**src/rtl/fifo_rd_stream.sv**
```systemverilog
// fifo_rd_stream: read-side adapter from a 1-cycle-latency FIFO read port
// to a valid/ready stream. A small circular prefetch buffer decouples the
// pop decision from the consumer, so m_ready_i never reaches an output.
//
// Ports:
//   clk_i      read-domain clock (rising edge)
//   rst_i      asynchronous active-high reset
//   r_empty_i  FIFO empty flag
//   r_en_o     FIFO pop strobe
//   r_data_i   FIFO read data, valid the cycle after r_en_o
//   flush_i    synchronous flush of buffered and in-flight words
//   m_valid_o  stream valid (buffer non-empty)
//   m_ready_i  stream ready
//   m_data_o   stream data (buffer head)
//   occ_o      number of buffered words
module fifo_rd_stream #(
    parameter int unsigned DATA_WIDTH = 8,
    parameter int unsigned BUF_DEPTH  = 3
) (
    input  logic                               clk_i,
    input  logic                               rst_i,
    input  logic                               r_empty_i,
    output logic                               r_en_o,
    input  logic [DATA_WIDTH-1:0]              r_data_i,
    input  logic                               flush_i,
    output logic                               m_valid_o,
    input  logic                               m_ready_i,
    output logic [DATA_WIDTH-1:0]              m_data_o,
    output logic [$clog2(BUF_DEPTH+1)-1:0]     occ_o
);

    localparam int unsigned CNT_W = $clog2(BUF_DEPTH + 1);
    localparam int unsigned SUM_W = CNT_W + 1;
    localparam int unsigned PTR_W = (BUF_DEPTH > 1) ? $clog2(BUF_DEPTH) : 1;

    logic [DATA_WIDTH-1:0] mem [BUF_DEPTH];
    logic [PTR_W-1:0]      rd_ptr;
    logic [PTR_W-1:0]      wr_ptr;
    logic [CNT_W-1:0]      cnt;
    logic                  inflight;
    logic                  discard;

    logic [PTR_W-1:0]      rd_ptr_next;
    logic [PTR_W-1:0]      wr_ptr_next;
    logic [CNT_W-1:0]      cnt_next;
    logic                  inflight_next;
    logic                  discard_next;

    logic [SUM_W-1:0]      pending;
    logic                  pop;
    logic                  arrival;
    logic                  fire;

    // Pointer increment with wrap at BUF_DEPTH-1.
    function automatic logic [PTR_W-1:0] wrap_inc(input logic [PTR_W-1:0] p);
        return (p == PTR_W'(BUF_DEPTH - 1)) ? '0 : p + PTR_W'(1);
    endfunction

    // Pop only while buffered plus in-flight words leave room for one more;
    // reset gating keeps the strobe low while reset is held.
    always_comb begin
        pending = SUM_W'(cnt) + SUM_W'(inflight);
        pop     = !rst_i && !r_empty_i && !flush_i && (pending < SUM_W'(BUF_DEPTH));
        arrival = inflight && !discard && !flush_i;
        fire    = m_valid_o && m_ready_i;
    end

    assign r_en_o    = pop;
    assign m_valid_o = (cnt != '0);
    assign m_data_o  = mem[rd_ptr];
    assign occ_o     = cnt;

    // Next-state for pointers, occupancy and in-flight tracking.
    always_comb begin
        rd_ptr_next   = rd_ptr;
        wr_ptr_next   = wr_ptr;
        cnt_next      = cnt;
        inflight_next = pop;
        discard_next  = 1'b0;
        if (flush_i) begin
            rd_ptr_next  = '0;
            wr_ptr_next  = '0;
            cnt_next     = '0;
            // A word popped last cycle lands next edge and must be dropped.
            discard_next = inflight;
        end else begin
            if (arrival) begin
                wr_ptr_next = wrap_inc(wr_ptr);
            end
            if (fire) begin
                rd_ptr_next = wrap_inc(rd_ptr);
            end
            case ({arrival, fire})
                2'b10:   cnt_next = cnt + CNT_W'(1);
                2'b01:   cnt_next = cnt - CNT_W'(1);
                default: cnt_next = cnt;
            endcase
        end
    end

    // Control state registers.
    always_ff @(posedge clk_i or posedge rst_i) begin
        if (rst_i) begin
            rd_ptr   <= '0;
            wr_ptr   <= '0;
            cnt      <= '0;
            inflight <= 1'b0;
            discard  <= 1'b0;
        end else begin
            rd_ptr   <= rd_ptr_next;
            wr_ptr   <= wr_ptr_next;
            cnt      <= cnt_next;
            inflight <= inflight_next;
            discard  <= discard_next;
        end
    end

    // Prefetch buffer storage; cleared on reset so m_data_o starts at 0.
    always_ff @(posedge clk_i or posedge rst_i) begin
        if (rst_i) begin
            for (int i = 0; i < BUF_DEPTH; i++) begin
                mem[i] <= '0;
            end
        end else if (arrival) begin
            mem[wr_ptr] <= r_data_i;
        end
    end

endmodule

```
**config.mk**
```make
export PLATFORM = ihp-sg13g2
export DESIGN_NAME = fifo_rd_stream
export DESIGN_NICKNAME = d
export VERILOG_FILES = /design/src/rtl/fifo_rd_stream.sv
export SDC_FILE = /design/constraint.sdc
export NUM_CORES = 1
export LEC_CHECK = 0
export ABC_CLOCK_PERIOD_IN_PS = 1500
export CAP_MARGIN = 10
export CORE_UTILIZATION = 40
export CTS_CLUSTER_SIZE = 7
export DETAILED_ROUTE_END_ITERATION = 8
export DONT_BUFFER_PORTS = 1
export MAX_ROUTING_LAYER = Metal4
export PLACE_DENSITY_LB_ADDON = 0.1
export SETUP_SLACK_MARGIN = 0.2
export SYNTH_ARGS = -nofsm -noshare
export SYNTH_HDL_FRONTEND = slang
export SYNTH_SLANG_ARGS = --single-unit
```
**constraint.sdc**
```tcl
create_clock -name clk_i -period 1.5 [get_ports clk_i]
set_clock_uncertainty 0.2 [all_clocks]
set_input_delay 0.3 -clock clk_i [delete_from_list [all_inputs] [get_ports clk_i]]
set_output_delay 0.3 -clock clk_i [all_outputs]
set_load 0.01 [all_outputs]
```
==> results of run 1 <==
[tightest hold or removal path: stages]
cell	delay, ns
inv_1	0.03
a21oi_1	0.07
nor4_1	0.04
[per-layer routing]
metal	part of all wire [%]	track usage, %
Metal3	44	8.800
Metal4	0.31	0
Metal5	0	-
Metal2	56	13.06
[where the power goes]
part	total (mW)	switching [mW]	internal, mW
Clock	0.415	0.196	0.219
Combinational	0.216	0.0883	0.128
Sequential	1.32	0.0376	1.29
Total	1.95	0.322	1.63
[cells in the mapped netlist]
cell type,n,area share (%)
dfrbpq_1,32,58
mux2_1,24,16
a21oi_1,14,4.7
nand2_1,12,3.2
o21ai_1,11,3.7
nor2b_1,10,3.3
inv_1,6,1.2
buf_1,3,0.80
nor4_2,3,2.4
nand2b_1,2,0.67
nand3_1,2,0.67
nor4_1,2,0.80
and2_1,1,0.33
and3_1,1,0.47
and4_1,1,0.53
buf_8,1,0.87
nand2b_2,1,0.53
nand3b_1,1,0.47
nand4_1,1,0.40
nor3_1,1,0.33
or2_1,1,0.33
or3_1,1,0.47
[registers in the layout, indices dropped and copies added, names as in the netlist]
register	flops
occ_o	2
inflight	1
wr_ptr	2
rd_ptr	2
discard	1
mem	24
[repair_timing]
action	CTS	global route
endpoints found under the hold margin	27	5
resized for setup	12	15
pin swaps	4	8
hold buffers	11	5
setup endpoints to repair	9	10
setup buffers	5	1
[stage by stage]
step | util (%) | hold WS (ns) | instances | setup WS, ns | power, mW
final | 50.96 | 0.05326 | 170 | 0.1964 | 1.954
after detailed placement | 42.41 | 0.1054 | 139 | 0.2760 | 1.505
after floorplan | - | 0.09004 | 131 | 0.2381 | 1.468
after CTS | 48.59 | 0.002232 | 164 | 0.1647 | 1.945
after global placement | 42.41 | 0.1051 | 139 | 0.2814 | 1.504
after global routing | 50.96 | 0.04867 | 170 | 0.1239 | 2.035
[how the worst max path moves through the flow]
| stage | startpoint | end | slack, ns | cells after the start |
|---|---|---|---|---|
| 2_1_floorplan | rst_i | discard | 0.24 | 1 |
| 3_3_place_gp | rd_ptr[0] | m_data_o[0] | 0.28 | 3 |
| 3_5_place_dp | rd_ptr[1] | m_data_o[6] | 0.28 | 4 |
| 4_1_cts | rd_ptr[0] | m_data_o[1] | 0.16 | 4 |
| 5_1_grt | rd_ptr[1] | m_data_o[0] | 0.12 | 4 |
| 6_report | rd_ptr[1] | m_data_o[4] | 0.20 | 4 |
[final cells by class]
| type | instances | area share [%] |
|---|---|---|
| sequential | 32 | 47.43 |
| multi-input combinational | 89 | 33.99 |
| timing repair buffer | 34 | 13.66 |
| clock buffer | 9 | 3.934 |
| inverter | 6 | 0.9836 |
[logic make-up (layout without fill, tap and decap cells)]
group,count (synthesis),after routing
compound gates,25,25
buf+inv,10,49
flops,32,32
mux,24,24
simple gates,40,40
==> key figures, run 1 <==
Global routing
  • Global-route wire length before repair: 7.632 mm
  • Pin count of the biggest net entering global routing: 9
  • GRT overflow: 0
  • Vias in the first global route: ~1100
  • Initial antenna violation count: 0
  • Gr usage total: 7.437%

Route
  • Vias per cell: 6.176
  • Pre-Repair DR Iteration Count: 4
  • Metal3 wire len: around 2.1 mm
  • Drc violations: 0
  • Iter 0 DRT Violations: 81
  • Antenna Nets Post-Route: 0
  • WL final: 4.798 mm
  • DR WL/cell: 28.22 µm
  • WL Metal2: 2.674 mm
  • Routed wl Metal4: approximately 15 µm
  • Via count: around 1100

STA
  • Max Fclk: approximately 0.77 GHz
  • RSZ-0062 raised after global routing: true
  • Crit path time final: 1.304 ns
  • Rel. slew slack: 90.93%
  • Endpoints failing setup: 0
  • Setup tns final: 0 ns
  • Worst-Margin Slew: 0.2274 ns
  • Final Max Slew Viols: 0
  • Pins over their fanout limit: 0
  • Final period util: 86.90%
  • Final Hold Fails: 0

Min path
  • Min-Delay Path Depth: 3
  • Worst hold path startpoint: m_ready_i
  • Worst Hold Class: in2reg
  • Hold EP: occ_o[1]

Critical path
  • Type of the worst setup path: reg2out
  • WP buf/inv: 1
  • R2R depth: 4
  • Crit-path cells: nor2b_2, buf_2, nand2_2, o21ai_1
  • Worst setup EP type: primary output
  • CP top delay family: flip-flops
  • Reg-to-reg critical path startpoint: inflight
  • Worst reg2reg setup slack: 0.32 ns
  • Reg-to-reg critical path endpoint: mem[12]
  • Startpoint types: flop
  • Worst EP arrival: 0.80 ns
  • Crit path max-delay cell type: dfrbpq_2
  • Worst Path Max Fanout: 3
  • Data required, critical path: 1.00 ns
  • Critical path's largest stage delay: 0.19 ns

Yosys
  • Post-Syn Area: 2714 µm²
  • Simple-Gate Fraction of Synth Area: 14.97%
  • Mapped Nets: 144
  • Post-synthesis xor/xnor area fraction: 0%
  • Mux share of post-synthesis cell area: between 10% and 20%
  • Syn Area/Cell: 20.72 µm²
  • Main combinational cell family by area after synthesis: multiplexers
  • Post-Syn Instances: 131
  • Compound-Gate Fraction of Synth Area: approximately 8.4%
  • Sequential share of the synthesized area: between 50 and 60%
  • Yosys cell types: 22
  • Synthesis-stage register bit count: 32
  • Synth Warn #: 1

Clock tree
  • CTS Root Cell: buf_4
  • H-tree levels: 3
  • CTS tree: built
  • Worst-Skew Late Latency: 0.22 ns
  • Clk slew on worst S/H paths: around 0.04 ns
  • Clock sinks: 32
  • Clk buf depth: 2
  • CTS Buf Count: 9

Pwr
  • Pwr dens: 588.6 nW/µm²
  • Peak supply drop: 3.401 mV
  • Leak: 221.9 nW

Placement
  • Gp weighted congestion: 0.6063
  • Port Buffers: 0
  • Placed instance area: 2763 µm²
  • Dpl hpwl: around 3.3 mm

Die
  • Tapcells: 0
  • Die Span Y: about 120 µm
  • Io pins: 25
  • Starting Density: a little over two fifths
  • Area of the die: roughly 14000 µm²
  • Die Wd: 117.4 µm
  • Num rows: 21
  • Area of the core: 6516 µm²

Layout
  • Multi-input gate area: around 1100 µm²
  • Area Growth Syn to Fin: 22.33%
  • FILL cells: 358
  • Finished Cell Area: 3320 µm²
  • Most common cell after layout, fill and taps aside: dfrbpq_1
  • Antenna Cells: 0
  • Most frequent cells in the layout: dfrbpq_1, mux2_1, dlygate4sd3_1
  • Sequential cell area: 1575 µm²
  • Share of layout cells above drive strength 1: roughly 22%
  • Final net count: 185

Status
  • Run status: complete, no violations

Run
  • Max-cap check violation count: 0
Power figures use the tool's default switching activity.
==> run 2: changes to the inputs <==
--- a/config.mk
+++ b/config.mk
@@ -13,6 +13,7 @@
 export DONT_BUFFER_PORTS = 1
 export MAX_ROUTING_LAYER = Metal4
 export PLACE_DENSITY_LB_ADDON = 0.1
+export RECOVER_POWER = 100
 export SETUP_SLACK_MARGIN = 0.2
 export SYNTH_ARGS = -nofsm -noshare
 export SYNTH_HDL_FRONTEND = slang
==> key figures, run 2 (synthesized netlist as in run 1, its figures left out) <==
Status
  • Run status: complete, no violations

Layout
  • Antenna Cells: 0 (unchanged)
  • Most common cell after layout, fill and taps aside: dfrbpq_1
  • FILL cells: 359 (+0.28%)
  • Most frequent cells in the layout: dfrbpq_1, mux2_1, dlygate4sd3_1
  • Final net count: 185 (unchanged)
  • Reg with most FFs: mem
  • Finished Cell Area: 3277 µm² (-1.3%)
  • Utilization after layout: 50.29% (-0.67 points)
  • Number of flip-flops in the largest register: 24 (unchanged)
  • Area Growth Syn to Fin: 20.72%
  • Share of layout cells above drive strength 1: 17.06% (-5.3 points)
  • Sequential cell area: 1569 µm² (-0.35%)
  • Multi-input gate area: 1096 µm² (-2.9%)

Global routing
  • Global-route wire length before repair: 7.632 mm (unchanged)
  • Initial antenna violation count: 0 (unchanged)
  • Gr usage total: 7.437% (unchanged)
  • Vias in the first global route: 1138 (unchanged)
  • Pin count of the biggest net entering global routing: 9 (unchanged)
  • GRT overflow: 0 (unchanged)

Route
  • Antenna Nets Post-Route: 0 (unchanged)
  • WL final: 4.773 mm (-0.52%)
  • Via count: 1070 (+1.9%)
  • Drc violations: 0 (unchanged)
  • Iter 0 DRT Violations: 72 (-11%)
  • Vias per cell: 6.294 (+1.9%)
  • DR WL/cell: 28.08 µm (-0.52%)
  • Pre-Repair DR Iteration Count: 4 (unchanged)

Die
  • Die Span Y: 117.4 µm (unchanged)
  • Area of the core: 6516 µm² (unchanged)
  • Io pins: 25 (unchanged)
  • Num rows: 21 (unchanged)
  • Starting Density: 41.66% (unchanged)
  • Area of the die: 13780 µm² (unchanged)
  • Die Wd: 117.4 µm (unchanged)
  • Tapcells: 0 (unchanged)

Placement
  • Placed instance area: 2763 µm² (unchanged)
  • Dpl hpwl: 3.272 mm (unchanged)
  • Port Buffers: 0 (unchanged)
  • Gp weighted congestion: 0.6063 (unchanged)

Pwr
  • Pwr dens: 595.3 nW/µm² (+1.1%)
  • Leak: 223.9 nW (+0.89%)
  • Peak supply drop: 3.401 mV (about the same)
  • Total power: 1.951 mW (-0.18%)

STA
  • RSZ-0062 raised after global routing: true
  • Worst-Margin Slew: 0.2932 ns (+0.06582 ns)
  • Pins over their fanout limit: 0 (unchanged)
  • Endpoints failing setup: 0 (unchanged)
  • Crit path time final: 1.352 ns (+0.04878 ns)
  • Max Fclk: 0.7395 GHz (-3.6%)
  • Rel. slew slack: 88.31% (-2.6 points)
  • Final period util: 90.16% (+3.3 points)
  • Setup tns final: 0 ns (unchanged)
  • Final Max Slew Viols: 0 (unchanged)
  • Worst hold slack: 0.05571 ns (+0.002454 ns)
  • Final Hold Fails: 0 (unchanged)

Critical path
  • Critical Path Source: occ_o[0]
  • Worst setup EP type: primary output
  • Startpoint types: flop
  • Worst Path Max Fanout: 8 (+5)
  • Data required, critical path: 1.00 ns (about the same)
  • Reg-to-reg critical path startpoint: inflight
  • Type of the worst setup path: reg2out
  • Worst EP arrival: 0.85 ns (+0.05 ns)

Clock tree
  • Clk buf depth: 2 (unchanged)
  • CTS tree: built
  • H-tree levels: 3 (unchanged)
  • Worst-Skew Late Latency: 0.22 ns (about the same)
  • Clk slew on worst S/H paths: 0.04 ns (about the same)
  • Clock sinks: 32 (unchanged)
  • CTS Buf Count: 9 (unchanged)
  • CTS Root Cell: buf_4

Run
  • Max-cap check violation count: 0 (unchanged)

Min path
  • Worst Hold Class: in2reg
  • Worst hold path startpoint: m_ready_i
[run 2: repair_timing]
item | in CTS | in global routing
hold endpoints to repair | 27 | 5
hold buffers | 11 | 5
endpoints found under the setup margin | 9 | 10
pin swaps | 4 | 8
setup buffers | 5 | 1
gates resized for setup | 12 | 15
[run 2: worst paths after layout]
path / to / slack [ns] / depth (start not counted)
min in group asynchronous: rd_ptr[1] / 0.08 / 1
max in group asynchronous: mem[14] / 0.73 / 2
max reg2reg: mem[12] / 0.21 / 4
min reg2reg: mem[18] / 0.12 / 1
max: r_en_o / 0.15 / 3
min: occ_o[1] / 0.06 / 3
[run 2: critical path, stage by stage, from the launching register on]
cell and delay (ns):
dfrbpq_1 0.26, o21ai_1 0.12, inv_1 0.06, nor4_2 0.20
[run 2: report_power, final]
part           internal, mW  switching (mW)
combinational         0.127          0.0880
sequential             1.29          0.0371
clock                 0.219           0.194
[run 2: layout make-up]
cell class,count,share of cell area (%)
Timing Repair Buffer,34,13.68
Multi-Input combinational cell,89,33.44
Inverter,6,0.9967
Sequential cell,32,47.90
Clock buffer,9,3.987
[run 2: through the flow]
step / cells / worst slack (ns)
after floorplan: 131 / 0.2381
after global placement: 139 / 0.2814
after detailed placement: 139 / 0.2760
after CTS: 164 / 0.1647
after global routing: 170 / 0.07245
final: 170 / 0.1477
[run 2: routing by layer]
layer | vias up | wire length, µm | track usage [%]
Metal4 | 0 | 12 | 0
Metal3 | 4 | 2091 | 8.800
Metal5 | - | 0 | -
Metal1 | 568 | - | -
Metal2 | 498 | 2669 | 13.06
==> run 3: changes to the inputs <==
--- a/config.mk
+++ b/config.mk
@@ -11,7 +11,6 @@
 export CTS_CLUSTER_SIZE = 7
 export DETAILED_ROUTE_END_ITERATION = 8
 export DONT_BUFFER_PORTS = 1
-export MAX_ROUTING_LAYER = Metal4
 export PLACE_DENSITY_LB_ADDON = 0.1
 export RECOVER_POWER = 100
 export SETUP_SLACK_MARGIN = 0.2
==> key figures, run 3 (synthesized netlist as in run 1, its figures left out) <==
Global routing
  • Vias in the first global route: 1127 (-0.97%)
  • Global-route wire length before repair: 7.639 mm (about the same)
  • Gr usage total: 5.356% (-2.1 points)
  • Pin count of the biggest net entering global routing: 9 (unchanged)
  • GRT overflow: 0 (unchanged)
  • Initial antenna violation count: 0 (unchanged)

Min path
  • Worst Hold Class: in2reg

Pwr
  • Peak supply drop: 3.404 mV (about the same)
  • Leak: 223.9 nW (unchanged)
  • Pwr dens: 594.5 nW/µm² (-0.13%)

Die
  • Die Span Y: 117.4 µm (unchanged)
  • Area of the die: 13780 µm² (unchanged)
  • Starting Density: 41.66% (unchanged)
  • Num rows: 21 (unchanged)
  • Die Wd: 117.4 µm (unchanged)
  • Area of the core: 6516 µm² (unchanged)
  • Io pins: 25 (unchanged)
  • Tapcells: 0 (unchanged)

Critical path
  • Worst Path Max Fanout: 8 (unchanged)
  • Worst setup EP type: primary output
  • Data required, critical path: 1.00 ns (about the same)
  • Startpoint types: flop
  • Worst EP arrival: 0.85 ns (about the same)
  • Type of the worst setup path: reg2out

Layout
  • Area Growth Syn to Fin: 20.72% (unchanged)
  • Fin cells: 170 (unchanged)
  • Most frequent cells in the layout: dfrbpq_1, mux2_1, dlygate4sd3_1
  • Reg with most FFs: mem
  • Antenna Cells: 0 (unchanged)
  • Final net count: 185 (unchanged)
  • Share of layout cells above drive strength 1: 17.06% (unchanged)
  • Number of flip-flops in the largest register: 24 (unchanged)
  • Utilization after layout: 50.29% (unchanged)
  • Most common cell after layout, fill and taps aside: dfrbpq_1

Route
  • Routed wl Metal4: 58 µm (+380%)
  • WL final: 4.769 mm (about the same)
  • Pre-Repair DR Iteration Count: 4 (unchanged)
  • Vias per cell: 6.229 (-1.0%)
  • Antenna Nets Post-Route: 0 (unchanged)
  • Drc violations: 0 (unchanged)
  • Metal3 wire len: 2.113 mm (+1.1%)
  • WL Metal2: 2.597 mm (-2.7%)
  • Via count: 1059 (-1.0%)
  • Iter 0 DRT Violations: 82 (+14%)
  • DR WL/cell: 28.05 µm (about the same)

STA
  • Final Hold Fails: 0 (unchanged)
  • Rel. slew slack: 88.43% (+0.12 points)
  • Final period util: 90.31% (+0.16 points)
  • Endpoints failing setup: 0 (unchanged)
  • Final Worst Setup Slack: 0.1453 ns (-0.002360 ns)
  • Pins over their fanout limit: 0 (unchanged)
  • RSZ-0062 raised after global routing: true
  • Setup tns final: 0 ns (unchanged)
  • Worst hold slack: 0.05697 ns (+0.001264 ns)
  • Final Max Slew Viols: 0 (unchanged)
  • Crit path time final: 1.355 ns (+0.002360 ns)
  • Max Fclk: 0.7382 GHz (-0.17%)
  • Worst-Margin Slew: 0.2902 ns (-0.003055 ns)

Clock tree
  • Worst-Skew Late Latency: 0.22 ns (about the same)
  • Clk slew on worst S/H paths: 0.04 ns (about the same)
  • Clk buf depth: 2 (unchanged)
  • Clock sinks: 32 (unchanged)
  • CTS Root Cell: buf_4
  • CTS tree: built
  • CTS Buf Count: 9 (unchanged)
  • H-tree levels: 3 (unchanged)

Placement
  • Dpl hpwl: 3.272 mm (unchanged)
  • Port Buffers: 0 (unchanged)
  • Gp weighted congestion: 0.4887 (-19%)
  • Placement Setup Slack: 0.2760 ns (unchanged)
  • Dpl cells: 139 (unchanged)

Status
  • Run status: complete, no violations

Run
  • Max-cap check violation count: 0 (unchanged)
run 3: cell counts in the layout (fill, tap and decap cells not counted):
Identical to the previous run, type by type.
run 3: worst max-delay path, cell delays in order (launching register included):
cell and delay (ns):
dfrbpq_1 0.27, o21ai_1 0.12, inv_1 0.06, nor4_2 0.20
run 3: metal layers:
metal / vias up / GRT usage (%) / part of all wire [%]
Metal5: - / 0 / 0
Metal4: 0 / 0 / 1.2
Metal3: 15 / 9.084 / 44
Metal2: 479 / 12.78 / 54
Metal1: 565 / - / -
run 3: layout make-up:
type                            count  area (µm²)
Sequential cell                    32        1569
Fill cell                         359        3239
Clock buffer                        9       130.6
Multi-Input combinational cell     89        1096
Inverter                            6       32.66
Timing Repair Buffer               34       448.2
run 3: final timing paths:
check                      slack, ns  startpoint  cells past startpoint        end
hold / removal                  0.06   m_ready_i                      3   occ_o[1]
min in group asynchronous       0.08       rst_i                      1  rd_ptr[1]
setup reg to reg                0.21    inflight                      4     mem[8]
hold reg to reg                 0.12     mem[18]                      1    mem[18]
setup / recovery                0.15    occ_o[0]                      3     r_en_o
max in group asynchronous       0.72       rst_i                      2     mem[2]
run 3: stage by stage:
| step | instance area, µm² | power (mW) |
|---|---|---|
| 2_1_floorplan | 2714 | 1.468 |
| 3_5_place_dp | 2763 | 1.505 |
| 3_3_place_gp | 2763 | 1.504 |
| 5_1_grt | 3277 | 2.034 |
| 6_report | 3277 | 1.948 |
| 4_1_cts | 3166 | 1.945 |
run 3: timing repair:
item                                   CTS  global route
hold buffers                            11             5
setup endpoints to repair                9            10
endpoints found under the hold margin   27             5
pin swaps                                4             8
setup buffers                            5             1
resized for setup                       12            15
run 3: power by group:
group          switching, mW  internal [mW]  total, mW
Clock                  0.192          0.219      0.411
Combinational         0.0881          0.127      0.216
Sequential            0.0367           1.29       1.32
Total                  0.317           1.63       1.95
